<file path="config.mk">
export PLATFORM = asap7
export DESIGN_NAME = wm_cycle_controller_flat
export DESIGN_NICKNAME = d
export VERILOG_FILES = /design/src/rtl/wm_cycle_controller_if.sv /design/src/rtl/wm_cycle_controller.sv /design/src/flat_wrapper.sv
export SDC_FILE = /design/constraint.sdc
export NUM_CORES = 1
export LEC_CHECK = 0
export BUFFER_PORTS_ARGS = -buffer_cell BUFx4_ASAP7_75t_R
export CAP_MARGIN = 0
export CORE_ASPECT_RATIO = 0.6
export CORE_MARGIN = 1.2
export CORE_UTILIZATION = 60
export CORNER = TC
export CTS_BUF_LIST = BUFx8_ASAP7_75t_R
export DETAILED_ROUTE_END_ITERATION = 16
export HOLD_SLACK_MARGIN = 2.0
export PLACE_DENSITY_LB_ADDON = 0.12
export SYNTH_ARGS = -nofsm -noshare
export SYNTH_HDL_FRONTEND = slang
export SYNTH_SLANG_ARGS = --single-unit
</file>
<file path="constraint.sdc">
# times in ps, capacitances in fF
create_clock -name clk -period 630 [get_ports clk]
set_input_delay 126 -clock clk [delete_from_list [all_inputs] [get_ports clk]]
set_output_delay 126 -clock clk [all_outputs]
set_load 3 [all_outputs]
</file>
<file path="src/rtl/wm_cycle_controller_if.sv">
// Purpose : control and status bundle between the front panel / program bank and the cycle sequencer.
// Latency : n/a (signal bundle only).
// Backpr. : none; start is a level sampled in IDLE, abort/pause are levels sampled every cycle.
// Ports   : master drives start/abort/pause and the program fields; slave drives phase, remaining,
//           the three enables, busy, done and error.
interface wm_cycle_controller_if;
  logic       start;
  logic       abort;
  logic       pause;
  logic [4:0] wash_in;
  logic [4:0] rinse_in;
  logic [4:0] spin_in;
  logic [4:0] cloth_in;
  logic [2:0] phase;
  logic [4:0] remaining;
  logic       wash_on;
  logic       rinse_on;
  logic       spin_on;
  logic       busy;
  logic       done;
  logic       error;

  modport master (
    output start, abort, pause, wash_in, rinse_in, spin_in, cloth_in,
    input  phase, remaining, wash_on, rinse_on, spin_on, busy, done, error
  );

  modport slave (
    input  start, abort, pause, wash_in, rinse_in, spin_in, cloth_in,
    output phase, remaining, wash_on, rinse_on, spin_on, busy, done, error
  );
endinterface

</file>
<file path="src/rtl/wm_cycle_controller.sv">
// Purpose : runs wash, rinse and spin in order, each for duration*TICK_DIV unpaused cycles.
// Latency : phase/remaining/done registered (state change visible the cycle after the deciding edge);
//           enables react to pause combinationally in the same cycle.
// Backpr. : none; start ignored outside IDLE, pause freezes timing, abort returns to IDLE.
// Ports   : clk, reset (sync, active-high), bus (wm_cycle_controller_if.slave).
module wm_cycle_controller #(
  parameter int TICK_DIV  = 4,
  parameter int MAX_CLOTH = 20
) (
  input logic                   clk,
  input logic                   reset,
  wm_cycle_controller_if.slave  bus
);

  localparam int PW = (TICK_DIV > 1) ? $clog2(TICK_DIV) : 1;

  typedef enum logic [2:0] {
    S_IDLE  = 3'd0,
    S_WASH  = 3'd1,
    S_RINSE = 3'd2,
    S_SPIN  = 3'd3,
    S_DONE  = 3'd4,
    S_ERROR = 3'd5
  } state_t;

  state_t        r_state;
  state_t        w_state_nxt;
  state_t        w_adv_state;
  logic [4:0]    r_remaining;
  logic [4:0]    w_rem_nxt;
  logic [4:0]    w_adv_rem;
  logic [4:0]    r_wash;
  logic [4:0]    r_rinse;
  logic [4:0]    r_spin;
  logic [PW-1:0] r_presc;
  logic [PW-1:0] w_presc_nxt;
  logic          w_latch;
  logic          w_tick;
  logic          w_cloth_bad;

  assign w_tick      = (r_presc == PW'(TICK_DIV - 1));
  assign w_cloth_bad = (bus.cloth_in == 5'd0) || (bus.cloth_in > 5'(MAX_CLOTH));

  // Phase that follows the current one once it expires: skip zero-length phases.
  always_comb begin
    w_adv_state = S_DONE;
    w_adv_rem   = 5'd0;
    case (r_state)
      S_WASH: begin
        if (r_rinse != 5'd0) begin
          w_adv_state = S_RINSE;
          w_adv_rem   = r_rinse;
        end else if (r_spin != 5'd0) begin
          w_adv_state = S_SPIN;
          w_adv_rem   = r_spin;
        end
      end
      S_RINSE: begin
        if (r_spin != 5'd0) begin
          w_adv_state = S_SPIN;
          w_adv_rem   = r_spin;
        end
      end
      default: begin
        w_adv_state = S_DONE;
        w_adv_rem   = 5'd0;
      end
    endcase
  end

  always_comb begin
    w_state_nxt = r_state;
    w_rem_nxt   = r_remaining;
    w_presc_nxt = r_presc;
    w_latch     = 1'b0;
    case (r_state)
      S_IDLE: begin
        if (bus.start) begin
          // Entry decision uses the live inputs since they are latched on this same edge.
          w_latch     = 1'b1;
          w_presc_nxt = '0;
          if (w_cloth_bad) begin
            w_state_nxt = S_ERROR;
            w_rem_nxt   = 5'd0;
          end else if (bus.wash_in != 5'd0) begin
            w_state_nxt = S_WASH;
            w_rem_nxt   = bus.wash_in;
          end else if (bus.rinse_in != 5'd0) begin
            w_state_nxt = S_RINSE;
            w_rem_nxt   = bus.rinse_in;
          end else if (bus.spin_in != 5'd0) begin
            w_state_nxt = S_SPIN;
            w_rem_nxt   = bus.spin_in;
          end else begin
            w_state_nxt = S_DONE;
            w_rem_nxt   = 5'd0;
          end
        end
      end
      S_WASH, S_RINSE, S_SPIN: begin
        if (bus.abort) begin
          w_state_nxt = S_IDLE;
          w_rem_nxt   = 5'd0;
          w_presc_nxt = '0;
        end else if (!bus.pause) begin
          if (w_tick) begin
            w_presc_nxt = '0;
            if (r_remaining == 5'd1) begin
              w_state_nxt = w_adv_state;
              w_rem_nxt   = w_adv_rem;
            end else begin
              w_rem_nxt = r_remaining - 5'd1;
            end
          end else begin
            w_presc_nxt = r_presc + PW'(1);
          end
        end
      end
      S_DONE: begin
        w_state_nxt = S_IDLE;
        w_rem_nxt   = 5'd0;
      end
      S_ERROR: begin
        if (bus.abort) begin
          w_state_nxt = S_IDLE;
        end
        w_rem_nxt = 5'd0;
      end
      default: begin
        w_state_nxt = S_IDLE;
        w_rem_nxt   = 5'd0;
        w_presc_nxt = '0;
      end
    endcase
  end

  always_ff @(posedge clk) begin
    if (reset) begin
      r_state     <= S_IDLE;
      r_remaining <= 5'd0;
      r_presc     <= '0;
      r_wash      <= 5'd0;
      r_rinse     <= 5'd0;
      r_spin      <= 5'd0;
    end else begin
      r_state     <= w_state_nxt;
      r_remaining <= w_rem_nxt;
      r_presc     <= w_presc_nxt;
      if (w_latch) begin
        r_wash  <= bus.wash_in;
        r_rinse <= bus.rinse_in;
        r_spin  <= bus.spin_in;
      end
    end
  end

  assign bus.phase     = r_state;
  assign bus.remaining = r_remaining;
  assign bus.done      = (r_state == S_DONE);
  assign bus.error     = (r_state == S_ERROR);
  assign bus.busy      = (r_state == S_WASH) || (r_state == S_RINSE) || (r_state == S_SPIN);
  assign bus.wash_on   = (r_state == S_WASH)  && !bus.pause;
  assign bus.rinse_on  = (r_state == S_RINSE) && !bus.pause;
  assign bus.spin_on   = (r_state == S_SPIN)  && !bus.pause;

endmodule

</file>
<file path="src/flat_wrapper.sv">
// flat-port wrapper written by rule: the top's interface ports become plain ports
module wm_cycle_controller_flat 
#(
  parameter int TICK_DIV  = 4,
  parameter int MAX_CLOTH = 20
)
  (clk, reset, bus_start, bus_abort, bus_pause, bus_wash_in, bus_rinse_in, bus_spin_in, bus_cloth_in, bus_phase, bus_remaining, bus_wash_on, bus_rinse_on, bus_spin_on, bus_busy, bus_done, bus_error);
  wm_cycle_controller_if bus_i ();
  input logic clk;
  input logic reset;
  input wire logic [$bits(bus_i.start)-1:0] bus_start;
  input wire logic [$bits(bus_i.abort)-1:0] bus_abort;
  input wire logic [$bits(bus_i.pause)-1:0] bus_pause;
  input wire logic [$bits(bus_i.wash_in)-1:0] bus_wash_in;
  input wire logic [$bits(bus_i.rinse_in)-1:0] bus_rinse_in;
  input wire logic [$bits(bus_i.spin_in)-1:0] bus_spin_in;
  input wire logic [$bits(bus_i.cloth_in)-1:0] bus_cloth_in;
  output wire logic [$bits(bus_i.phase)-1:0] bus_phase;
  output wire logic [$bits(bus_i.remaining)-1:0] bus_remaining;
  output wire logic [$bits(bus_i.wash_on)-1:0] bus_wash_on;
  output wire logic [$bits(bus_i.rinse_on)-1:0] bus_rinse_on;
  output wire logic [$bits(bus_i.spin_on)-1:0] bus_spin_on;
  output wire logic [$bits(bus_i.busy)-1:0] bus_busy;
  output wire logic [$bits(bus_i.done)-1:0] bus_done;
  output wire logic [$bits(bus_i.error)-1:0] bus_error;
  assign bus_i.start = bus_start;
  assign bus_i.abort = bus_abort;
  assign bus_i.pause = bus_pause;
  assign bus_i.wash_in = bus_wash_in;
  assign bus_i.rinse_in = bus_rinse_in;
  assign bus_i.spin_in = bus_spin_in;
  assign bus_i.cloth_in = bus_cloth_in;
  assign bus_phase = bus_i.phase;
  assign bus_remaining = bus_i.remaining;
  assign bus_wash_on = bus_i.wash_on;
  assign bus_rinse_on = bus_i.rinse_on;
  assign bus_spin_on = bus_i.spin_on;
  assign bus_busy = bus_i.busy;
  assign bus_done = bus_i.done;
  assign bus_error = bus_i.error;
  wm_cycle_controller #(.TICK_DIV(TICK_DIV), .MAX_CLOTH(MAX_CLOTH)) u_core (.clk(clk), .reset(reset), .bus(bus_i));
endmodule
</file>
<file path="asap7_excerpts/config.mk">
# Some lines of asap7/config.mk
# A value set with ?= is a default, which the design's own settings replace.
export DONT_USE_CELLS          = *x1p*_ASAP7* *xp*_ASAP7*
export DONT_USE_CELLS          += SDF* ICG*
export PLACE_DENSITY ?= 0.60
export MIN_ROUTING_LAYER       ?= M2
export MIN_CLK_ROUTING_LAYER   ?= M4
export MAX_ROUTING_LAYER       ?= M7
</file>
<file path="asap7_excerpts/tech.lef">
# Some lines of asap7/lef/asap7_tech_1x_201209.lef
LAYER M2
  TYPE ROUTING ;
  DIRECTION HORIZONTAL ;
  WIDTH 0.018 ;
  PITCH 0.045 0.036 ;
END M2
LAYER M3
  TYPE ROUTING ;
  DIRECTION VERTICAL ;
  PITCH 0.036 ;
  WIDTH 0.018 ;
END M3
LAYER M4
  TYPE ROUTING ;
  DIRECTION HORIZONTAL ;
  PITCH 0.048 ;
  WIDTH 0.024 ;
END M4
LAYER M5
  TYPE ROUTING ;
  DIRECTION VERTICAL ;
  PITCH 0.048 ;
  WIDTH 0.024 ;
END M5
LAYER M6
  TYPE ROUTING ;
  DIRECTION HORIZONTAL ;
  PITCH 0.064 ;
  WIDTH 0.032 ;
END M6
LAYER M7
  TYPE ROUTING ;
  DIRECTION VERTICAL ;
  PITCH 0.064 ;
  WIDTH 0.032 ;
  TYPE ROUTING ;
  DIRECTION VERTICAL ;
END M7
# Some lines of asap7/lef/asap7sc7p5t_28_R_1x_220121a.lef
SITE asap7sc7p5t
  CLASS CORE ;
  SIZE 0.054 BY 0.270 ;
END asap7sc7p5t
</file>
<file path="asap7_excerpts/setRC.tcl">
# Some lines of asap7/setRC.tcl
# kohm/um and fF/um, for estimates until the routed wires are extracted.
set_layer_rc -layer M2 -resistance 4.62311E-02 -capacitance 1.84542E-01
set_layer_rc -layer M3 -resistance 3.63251E-02 -capacitance 1.53955E-01
set_layer_rc -layer M4 -resistance 2.03083E-02 -capacitance 1.89434E-01
set_layer_rc -layer M5 -resistance 1.93005E-02 -capacitance 1.71593E-01
set_layer_rc -layer M6 -resistance 1.18619E-02 -capacitance 1.76146E-01
set_layer_rc -layer M7 -resistance 1.25311E-02 -capacitance 1.47030E-01
set_wire_rc -signal -resistance 3.23151E-02 -capacitance 1.73323E-01
set_wire_rc -clock -resistance 5.13971E-02 -capacitance 1.44549E-01
</file>
<file path="asap7_excerpts/cells.lib">
/* Parts of the Liberty data used for synthesis and timing (excerpt, values as in the source).
   Cells: for some kinds of gate, the type with the most total area after synthesis. It also covers
   part of the worst setup path after synthesis. Delay tables are given for some arcs of that path.
   The other tables are samples, cut to their first index points. All files have the units and
   conditions of the first. Everything else is left out. */
/* asap7/lib/NLDM/asap7sc7p5t_AO_RVT_TT_nldm_211120.lib.gz */
library (asap7sc7p5t_AO_RVT_TT_nldm_211120) {
  delay_model : table_lookup;
  capacitive_load_unit (1,ff);
  leakage_power_unit : "1pW";
  time_unit : "1ps";
  voltage_unit : "1V";
  nom_temperature : 25;
  nom_voltage : 0.7;
  operating_conditions (PVT_0P7V_25C) {
    process : 1;
    temperature : 25;
    voltage : 0.7;
  }
  cell (AOI221x1_ASAP7_75t_R) {
    area : 0.20412;
    leakage_power () {
      value : 109.734;
    }
    pin (Y) {
      direction : output;
      function : "(!A1 * !B1 * !C) + (!A1 * !B2 * !C) + (!A2 * !B1 * !C) + (!A2 * !B2 * !C)";
    }
    pin (A1) {
      direction : input;
      capacitance : 0.882277;
      rise_capacitance : 0.86557;
      fall_capacitance : 0.882277;
    }
    pin (A2) {
      direction : input;
      capacitance : 0.835462;
      rise_capacitance : 0.826787;
      fall_capacitance : 0.835462;
    }
    pin (B1) {
      direction : input;
      capacitance : 0.88196;
      rise_capacitance : 0.869518;
      fall_capacitance : 0.88196;
    }
    pin (B2) {
      direction : input;
      capacitance : 0.841105;
      rise_capacitance : 0.8349;
      fall_capacitance : 0.841105;
    }
    pin (C) {
      direction : input;
      capacitance : 0.869254;
      rise_capacitance : 0.869254;
      fall_capacitance : 0.868518;
    }
  }
}
/* asap7/lib/NLDM/asap7sc7p5t_INVBUF_RVT_TT_nldm_220122.lib.gz */
library (asap7sc7p5t_INVBUF_RVT_TT_nldm_211120) {
  lu_table_template (delay_template_7x7_x1) {
    variable_1 : input_net_transition;
    variable_2 : total_output_net_capacitance;
  }
  cell (BUFx12f_ASAP7_75t_R) {
    area : 0.26244;
    pin (Y) {
      direction : output;
      function : "A";
      timing () {
        related_pin : "A";
        timing_sense : positive_unate;
        timing_type : combinational;
        cell_fall (delay_template_7x7_x1) {
          index_1 ("5, 10, 20, 40, 80, 160, 320");
          index_2 ("5.76, 11.52, 23.04, 46.08, 92.16, 184.32, 368.64");
          values ( \
            "16.2531, 18.6136, 22.5512, 29.5339, 42.7988, 68.9533, 121.104", \
            "18.1214, 20.4883, 24.4453, 31.4325, 44.7167, 70.8636, 122.995", \
            "21.6225, 23.9807, 27.9103, 34.9016, 48.1752, 74.3416, 126.496", \
            "27.5888, 30.0249, 34.0631, 41.1239, 54.4568, 80.5981, 132.747", \
            "35.7581, 38.3931, 42.6129, 49.87, 63.2443, 89.4197, 141.538", \
            "46.9161, 49.8208, 54.4359, 61.9201, 75.4442, 101.596, 153.748", \
            "62.2664, 65.6266, 70.7808, 78.7848, 92.6449, 118.666, 170.649" \
          );
        }
      }
    }
    pin (A) {
      direction : input;
      capacitance : 2.34288;
      rise_capacitance : 2.34288;
      fall_capacitance : 2.34141;
    }
  }
  cell (INVx1_ASAP7_75t_R) {
    area : 0.04374;
    leakage_power () {
      value : 51.1588;
    }
    pin (Y) {
      direction : output;
      function : "!A";
    }
    pin (A) {
      direction : input;
      capacitance : 0.619928;
      rise_capacitance : 0.619928;
      fall_capacitance : 0.619647;
    }
  }
}
/* asap7/lib/NLDM/asap7sc7p5t_OA_RVT_TT_nldm_211120.lib.gz */
library (asap7sc7p5t_OA_RVT_TT_nldm_211120) {
  cell (OA211x2_ASAP7_75t_R) {
    area : 0.11664;
    leakage_power () {
      value : 158.446;
    }
    pin (Y) {
      direction : output;
      function : "(A1 * B * C) + (A2 * B * C)";
    }
    pin (A1) {
      direction : input;
      capacitance : 0.488092;
      rise_capacitance : 0.483123;
      fall_capacitance : 0.488092;
    }
    pin (A2) {
      direction : input;
      capacitance : 0.516908;
      rise_capacitance : 0.516651;
      fall_capacitance : 0.516908;
    }
    pin (B) {
      direction : input;
      capacitance : 0.393812;
      rise_capacitance : 0.393812;
      fall_capacitance : 0.387549;
    }
    pin (C) {
      direction : input;
      capacitance : 0.404454;
      rise_capacitance : 0.404454;
      fall_capacitance : 0.395856;
    }
  }
}
/* asap7/lib/NLDM/asap7sc7p5t_SEQ_RVT_TT_nldm_220123.lib */
library (asap7sc7p5t_SEQ_RVT_TT_nldm_220123) {
  power_lut_template (passive_power_template_7x1) {
    variable_1 : input_transition_time;
  }
  cell (DFFHQNx1_ASAP7_75t_R) {
    area : 0.2916;
    leakage_power () {
      value : 229.737;
    }
    pin (QN) {
      direction : output;
      function : "IQN";
    }
    pin (CLK) {
      direction : input;
      capacitance : 0.474736;
      rise_capacitance : 0.474467;
      fall_capacitance : 0.474736;
      internal_power () {
        when : "(!D * !QN)";
        fall_power (passive_power_template_7x1) {
          index_1 ("5, 10");
          values ( \
            "0.573837, 0.570405" \
          );
        }
      }
    }
    pin (D) {
      direction : input;
      capacitance : 0.558822;
      rise_capacitance : 0.558822;
      fall_capacitance : 0.555706;
    }
    ff (IQN,IQNN) {
      clocked_on : "CLK";
      next_state : "!D";
    }
  }
}
/* asap7/lib/NLDM/asap7sc7p5t_SIMPLE_RVT_TT_nldm_211120.lib.gz */
library (asap7sc7p5t_SIMPLE_RVT_TT_nldm_211120) {
  lu_table_template (delay_template_7x7_x1) {
    variable_1 : input_net_transition;
    variable_2 : total_output_net_capacitance;
  }
  power_lut_template (power_template_7x7_x1) {
    variable_1 : input_transition_time;
    variable_2 : total_output_net_capacitance;
  }
  cell (NAND3x1_ASAP7_75t_R) {
    area : 0.16038;
    leakage_power () {
      value : 116.986;
    }
    pin (Y) {
      direction : output;
      function : "(!A) + (!B) + (!C)";
      internal_power () {
        related_pin : "C";
        rise_power (power_template_7x7_x1) {
          index_1 ("5, 10, 20");
          index_2 ("0.72, 1.44");
          values ( \
            "0.497539, 0.49749", \
            "0.488128, 0.490475", \
            "0.482864, 0.480533" \
          );
        }
      }
    }
    pin (A) {
      direction : input;
      capacitance : 1.29358;
      rise_capacitance : 1.29249;
      fall_capacitance : 1.29358;
    }
    pin (B) {
      direction : input;
      capacitance : 1.26033;
      rise_capacitance : 1.26033;
      fall_capacitance : 1.20717;
    }
    pin (C) {
      direction : input;
      capacitance : 1.208;
      rise_capacitance : 1.208;
      fall_capacitance : 1.14982;
    }
  }
  cell (NOR2x1_ASAP7_75t_R) {
    area : 0.08748;
    pin (Y) {
      direction : output;
      function : "(!A * !B)";
      timing () {
        related_pin : "A";
        timing_sense : negative_unate;
        timing_type : combinational;
        cell_rise (delay_template_7x7_x1) {
          index_1 ("5, 10, 20, 40, 80, 160, 320");
          index_2 ("0.72, 1.44, 2.88, 5.76, 11.52, 23.04, 46.08");
          values ( \
            "9.49606, 12.3667, 18.0219, 29.2492, 51.6506, 96.4158, 185.878", \
            "11.0345, 13.9278, 19.6124, 30.8605, 53.2708, 98.0424, 187.542", \
            "13.4771, 16.6966, 22.4117, 33.688, 56.1423, 100.93, 190.424", \
            "16.7342, 20.6124, 27.3509, 39.1046, 61.6119, 106.296, 196.011", \
            "20.8504, 25.9927, 34.468, 48.3573, 72.3288, 116.989, 206.751", \
            "25.2769, 32.434, 43.7216, 61.7229, 90.5384, 138.6, 228.136", \
            "29.8446, 39.6717, 55.2448, 79.5158, 115.908, 174.668, 271.132" \
          );
        }
      }
    }
    pin (A) {
      direction : input;
      capacitance : 1.00136;
      rise_capacitance : 0.963743;
      fall_capacitance : 1.00136;
    }
    pin (B) {
      direction : input;
      capacitance : 1.01718;
      rise_capacitance : 1.01718;
      fall_capacitance : 1.01471;
    }
  }
}
</file>
== After elaboration in Yosys (flattened, before gate mapping) ==
Cells that the tools add are included.

* Flip-flop bits (word level): 20
* Input bits: 25
* Output and inout bits: 14
* Logic and storage cells: 74

* $add $sub $neg: 2
* Order comparisons: 1
* Equal/unequal tests: 12
* Mux-type cells: 34
* Bitwise gates (word level): 1
* Reductions and logical operators: 19

{| class="wikitable"
|+ Operators by type and width
! cell !! number
|-
| 2-to-1 mux 5 bit || 11
|-
| 2-to-1 mux 3 bit || 12
|-
| nonzero test 5 bit || 5
|-
| one-hot mux 5 bit (2 select lines) || 2
|-
| one-hot mux 3 bit (3 select lines) || 1
|-
| 2-to-1 mux 2 bit || 4
|-
| equality test 3 x 2 -> 1 bit, second input constant || 2
|-
| equality test 3 bit, second input constant || 2
|-
| != test 3 x 2 -> 1 bit, second input constant || 2
|-
| one-hot mux 2 bit (3 select lines) || 1
|-
| one-hot mux 3 bit (2 select lines) || 1
|-
| AND reduction 3 bit || 2
|-
| equality test 5 x 1 -> 1 bit, second input constant || 1
|-
| > comparator 5 bit, second input constant || 1
|-
| logical NOT 5 bit || 1
|-
| AND reduction 5 bit || 1
|-
| subtractor 5 x 1 -> 5 bit, second input constant || 1
|-
| != test 2 bit, second input constant || 2
|-
| equality test 3 x 1 -> 1 bit, second input constant || 1
|-
| logical AND 1 bit || 3
|-
| logical NOT 3 bit || 1
|-
| logical OR 1 bit || 3
|-
| != test 3 bit, second input constant || 1
|-
| OR reduction 3 bit || 1
|-
| 6 further kinds || 7
|}

== Depth between registers and ports, before layout ==
* Depth in word-level cells: 9
* Mapped depth: 7
* Mapped depth without buffers: 5

== Least setup slack after synthesis ==
OpenSTA, ideal clock, no wires.

* Path type: input to register
* From: in bus_cloth_in[2]
* To: reg u_core.r_state[2], in the netlist u_core.bus.phase[2]
* Library setup time: 20.0 ps
* Arrival time: 303.4 ps
* Data required time: 610.0 ps
* Setup slack: 306.6 ps
* Stages: 7
* Buffers on the path: 2
* Cells stage by stage: OR5x1 > OA211x2 > BUFx6f > BUFx12f > NOR2x1 > AO21x1 > OA31x2

* Cells in the longest elaborated chain, start to end: 5
* Elaborated cells between the ends (all ways): 6
* Those cells by class: order compare: 1; mux: 3; reduce/logical: 2

{| class="wikitable"
|+ RTL lines
! item !! line !! source
|-
| start: declaration || flat_wrapper.sv:17 || <nowiki>input wire logic [$bits(bus_i.cloth_in)-1:0] bus_cloth_in;</nowiki>
|-
| > comparator 5 bit / logical NOT 5 bit (equally long branches) || wm_cycle_controller.sv:42 || <nowiki>assign w_cloth_bad = (bus.cloth_in == 5'd0) || (bus.cloth_in > 5'(MAX_CLOTH));</nowiki>
|-
| logical OR 1 bit (*) || wm_cycle_controller.sv:42 ||
|-
| 2-to-1 mux 3 bit (*) || wm_cycle_controller.sv:82 || <nowiki>if (w_cloth_bad) begin</nowiki>
|-
| 2-to-1 mux 3 bit (*) || wm_cycle_controller.sv:78 || <nowiki>if (bus.start) begin</nowiki>
|-
| one-hot mux 3 bit (3 select lines) (*) || wm_cycle_controller.sv:76 || <nowiki>case (r_state)</nowiki>
|-
| end signal: assignment || wm_cycle_controller.sv:146 || <nowiki>r_state <= w_state_nxt;</nowiki>
|-
| end: declaration || wm_cycle_controller.sv:26 || <nowiki>state_t r_state;</nowiki>
|}

Mark *: on every way between the ends. The rest lies on a longest branch, timed or not. The select of a mux whose other input is x is not followed.
A chain may end at the register's enable or synchronous reset.

== Worst setup path in the final report ==
* From: reg u_core.r_state[2], in the netlist u_core.bus.phase[2]
* To: out bus_spin_on

* Cells in the longest elaborated chain, start to end: 2

{| class="wikitable"
|+ RTL lines
! item !! line !! source
|-
| equality test 3 x 2 -> 1 bit || wm_cycle_controller.sv:164 || <nowiki>assign bus.spin_on = (r_state == S_SPIN) && !bus.pause;</nowiki>
|-
| logical AND 1 bit || wm_cycle_controller.sv:164 ||
|-
| end: declaration || flat_wrapper.sv:22 || <nowiki>output wire logic [$bits(bus_i.spin_on)-1:0] bus_spin_on;</nowiki>
|}

Every way passes these cells.

== Cells and area after synthesis, for the excerpt's cell types ==
{| class="wikitable"
|+ Cells by type
! library cell !! number !! area (um2)
|-
| DFFHQNx1 || 20 || 5.832
|-
| NAND3x1 || 14 || 2.245
|-
| OA211x2 || 15 || 1.750
|-
| AOI221x1 || 6 || 1.225
|-
| INVx1 || 24 || 1.050
|-
| NOR2x1 || 7 || 0.612
|-
| BUFx12f || 1 || 0.262
|-
| types not in the excerpt (26) || 108 || 11.358
|-
| all cells || 195 || 24.334
|}

== Worst setup path after synthesis, arc by arc ==
OpenSTA, ideal clock, no wires.

* Path type: input to register
* Input arrival: 126.0 ps

{| class="wikitable"
|+ Arc by arc
! library cell !! timing arc !! edge in and out !! input slew (ps) !! output load (fF) !! cell delay (ps)
|-
| OR5x1 || E->Y || fall->fall || 0.0 || 0.40 || 42.3
|-
| OA211x2 || C->Y || fall->fall || 13.7 || 1.20 || 39.3
|-
| BUFx6f || A->Y || fall->fall || 14.8 || 4.66 || 20.8
|-
| BUFx12f || A->Y || fall->fall || 10.0 || 11.25 || 20.4
|-
| NOR2x1 || A->Y || fall->rise || 12.1 || 0.56 || 10.9
|-
| AO21x1 || B->Y || rise->rise || 14.7 || 1.06 || 18.4
|-
| OA31x2 || A3->Y || rise->rise || 14.8 || 0.56 || 25.5
|}

* Arrival time: 303.4 ps
* Data required time: 610.0 ps
* Setup slack: 306.6 ps

==> flow_summary.json <==
{
  "synthCells": 195,
  "die_area_sq_um": 77.9,
  "power.total_uw": 318,
  "grt_max_degree": 21,
  "n_antenna_cell": 0,
  "cts_setup_buffers": 0,
  "p_int_uw": 178,
  "rsz0062_at_grt": "false",
  "finalSetupTns_ps": 0,
  "synth.avg_cell_area_sq_um": 0.125,
  "max_stage_delay_ps": 88,
  "cts_htree_levels": 1,
  "core_sq_um": 37.4,
  "die_w_um": 10.6,
  "die_height_um": 7.33,
  "synth_top_area_cell": "DFFHQNx1",
  "clk_latency_ps": 45,
  "areaGrowthSynthToFinish_pct": 17.3,
  "path_cells": "INVx2, OR4x1, INVx1, BUFx4",
  "slew_headroom": 0.459,
  "drive_above_1_share": 0.362,
  "pwr-share-comb": 0.628,
  "ctsRootBufferMaster": "BUFx8",
  "endpoint_kind": "output port",
  "finalClockSkew_ps": 1.92,
  "cts_buffer_depth": 2,
  "critPathSlowestCell": "DFFHQNx1",
  "synth_compound_area_frac": 0.284,
  "period_needed_ps": 370,
  "gp_congestion": 0.618,
  "status": "completed",
  "tritoncts": "done",
  "ys_warn_count": 1,
  "vias_per_cell": 7.95,
  "swShare": 0.439,
  "synth.top_cell.area_share": 0.240,
  "synth_comb_area_leader": "simple AND/OR/NAND/NOR gates",
  "dp_cells": 254,
  "slew_violations": 0,
  "drc": 0,
  "finalHoldViolCount": 0,
  "leakage_nw": 23.0,
  "synth.yosys.seq_area_share": 0.240,
  "synthXorXnorAreaFrac": 0.0264,
  "first_global_vias": 1825,
  "synth_cell_types": 33,
  "synth_area_leaders": "DFFHQNx1, NAND3x1, NAND2x1",
  "max_freq_ghz": 2.70,
  "cp.required_ps": 504,
  "netlist_top_cells_count": "INVx1, DFFHQNx1, NAND2x1",
  "seqPwrFrac": 0.264,
  "cp.arrival_ps": 244,
  "clkSlewWorstSetupHoldPaths_ps": 17,
  "post-route-period-util": 0.587,
  "rows": 17,
  "synth-simple-area-share": 0.344,
  "netlist_area_sq_um": 24.3,
  "async_reset_ff_frac": 0,
  "criticalPathCategory": "reg2out",
  "cts_resized": 0,
  "final_util": 0.763,
  "synth.most_common_cell": "INVx1",
  "maxCapViolCount": 0,
  "tightest_slew_ps": 173,
  "setup_viol": 0,
  "first_pass_iters": 5,
  "worstHoldPathType": "reg2reg",
  "synth_nets": 220,
  "io_pins": 39,
  "ys_seq_elements": 20,
  "p_switching_uw": 140,
  "clkSinkCount": 20,
  "overflow": 0,
  "initial_core_util": 0.650,
  "grtUsageTotal": 0.0889,
  "vdd_drop_max_uv": 3150,
  "nets": 250,
  "drt-initial-drc-count": 32,
  "synthAdderAreaFrac": 0,
  "holdWs_ps": 72.3,
  "detailed_place_hpwl_um": 433,
  "power_density_nw_per_um2": 11100,
  "vias": 2052,
  "grt_pass1_wl_um": 884,
  "crit_fanout": 9,
  "antenna_left": 0,
  "holdBufCountCts": 0,
  "drt_wl_total_um": 546,
  "p_clk_frac": 0.108,
  "numCtsBuffers": 3,
  "worstSetupStartpointType": "register",
  "yosys_most_used_dff": "DFFHQNx1",
  "final_cells": 258,
  "port_buffers": 38,
  "wl_per_cell_um": 2.12
}
## cell usage in the layout, fill, tap and decap left out
| cell type | instances |
|---|---|
| NOR2x1 | 7 |
| OAI21x1 | 5 |
| XNOR2x2 | 3 |
| AO31x2 | 2 |
| AO221x1 | 4 |
| AND5x1 | 3 |
| AND3x1 | 9 |
| AOI22x1 | 2 |
| AOI221x1 | 6 |
| INVx1 | 24 |
| BUFx4 | 38 |
| DFFHQNx1 | 20 |
| AND2x2 | 5 |
| INVx2 | 3 |
| OA22x2 | 1 |
| OA21x2 | 7 |
| NAND2x1 | 20 |
| NAND3x1 | 14 |
| OR3x1 | 2 |
| AO21x1 | 8 |
| AO32x1 | 1 |
| AND4x1 | 7 |
| AOI21x1 | 1 |
| BUFx8 | 4 |
| NAND2x2 | 1 |
| OR4x1 | 4 |
| XOR2x2 | 1 |
| OA31x2 | 1 |
| OR5x1 | 5 |
| OA211x2 | 15 |
| NOR3x1 | 1 |
## worst paths after layout
| check | start | to | slack (ps) | depth (start not counted) |
|---|---|---|---|---|
| max reg2reg | u_core.bus.phase[0]$_SDFFE_PP0P_ | u_core.bus.phase[2]$_SDFFE_PP0P_ | 309 | 5 |
| min reg2reg | u_core.bus.remaining[2]$_SDFFE_PP0P_ | u_core.bus.remaining[2]$_SDFFE_PP0P_ | 72 | 1 |
| min | u_core.bus.remaining[2]$_SDFFE_PP0P_ | u_core.bus.remaining[2]$_SDFFE_PP0P_ | 72 | 1 |
| max | u_core.bus.phase[2]$_SDFFE_PP0P_ | bus_spin_on | 260 | 4 |
## registers in the layout, summed over array words and instances, names as in the netlist
signal	flops
u_core.bus.phase	3
u_core.bus.remaining	5
u_core.r_presc	2
u_core.r_rinse	5
u_core.r_spin	5
## worst max-delay path, delay by kind of cell (launching register included)
kind	cells	cell delay [ps]
flip-flops	1	88
buffers and inverters	3	69
AND/OR/NAND/NOR	1	41
## metrics by stage
stage | setup slack [ps] | cell area (sq um)
after global placement | 270 | 27.8
after CTS | 261 | 28.5
final | 260 | 28.5
after global routing | 255 | 28.5
after floorplan | 307 | 24.3
after detailed placement | 263 | 27.8
## metal layers
layer	global-route usage	up-vias	wire length, um
M1	-	770	-
M2	0.217	1035	201
M3	0.159	224	230
M4	0.0376	23	96
M5	0.0201	0	17
M6	0	0	0
M7	0	-	0
## power groups by stage
stage	clock, mW	combinational (mW)	sequential, mW
finish	0.0344	0.200	0.0840
CTS	0.0342	0.198	0.0836
floorplan	0	0.179	0.0737
global route	0.0353	0.208	0.0849
global placement	0	0.194	0.0846
detailed placement	0	0.196	0.0850
## layout make-up
cell class              instances  area (sq um)
multi-input cells             135          15.9
repair buffers                 38          3.88
fillers                       181          8.88
well taps                      34         0.991
inverters                      27          1.22
clock buffers                   4         0.700
flip-flops and latches         20          5.83
## cell families after synthesis
kind of cell	Yosys count
AO/OA/AOI/OAI	53
XOR/XNOR	4
buffers and inverters	40
flip-flops	20
AND/OR/NAND/NOR	78
Power figures use the tool's default switching activity.
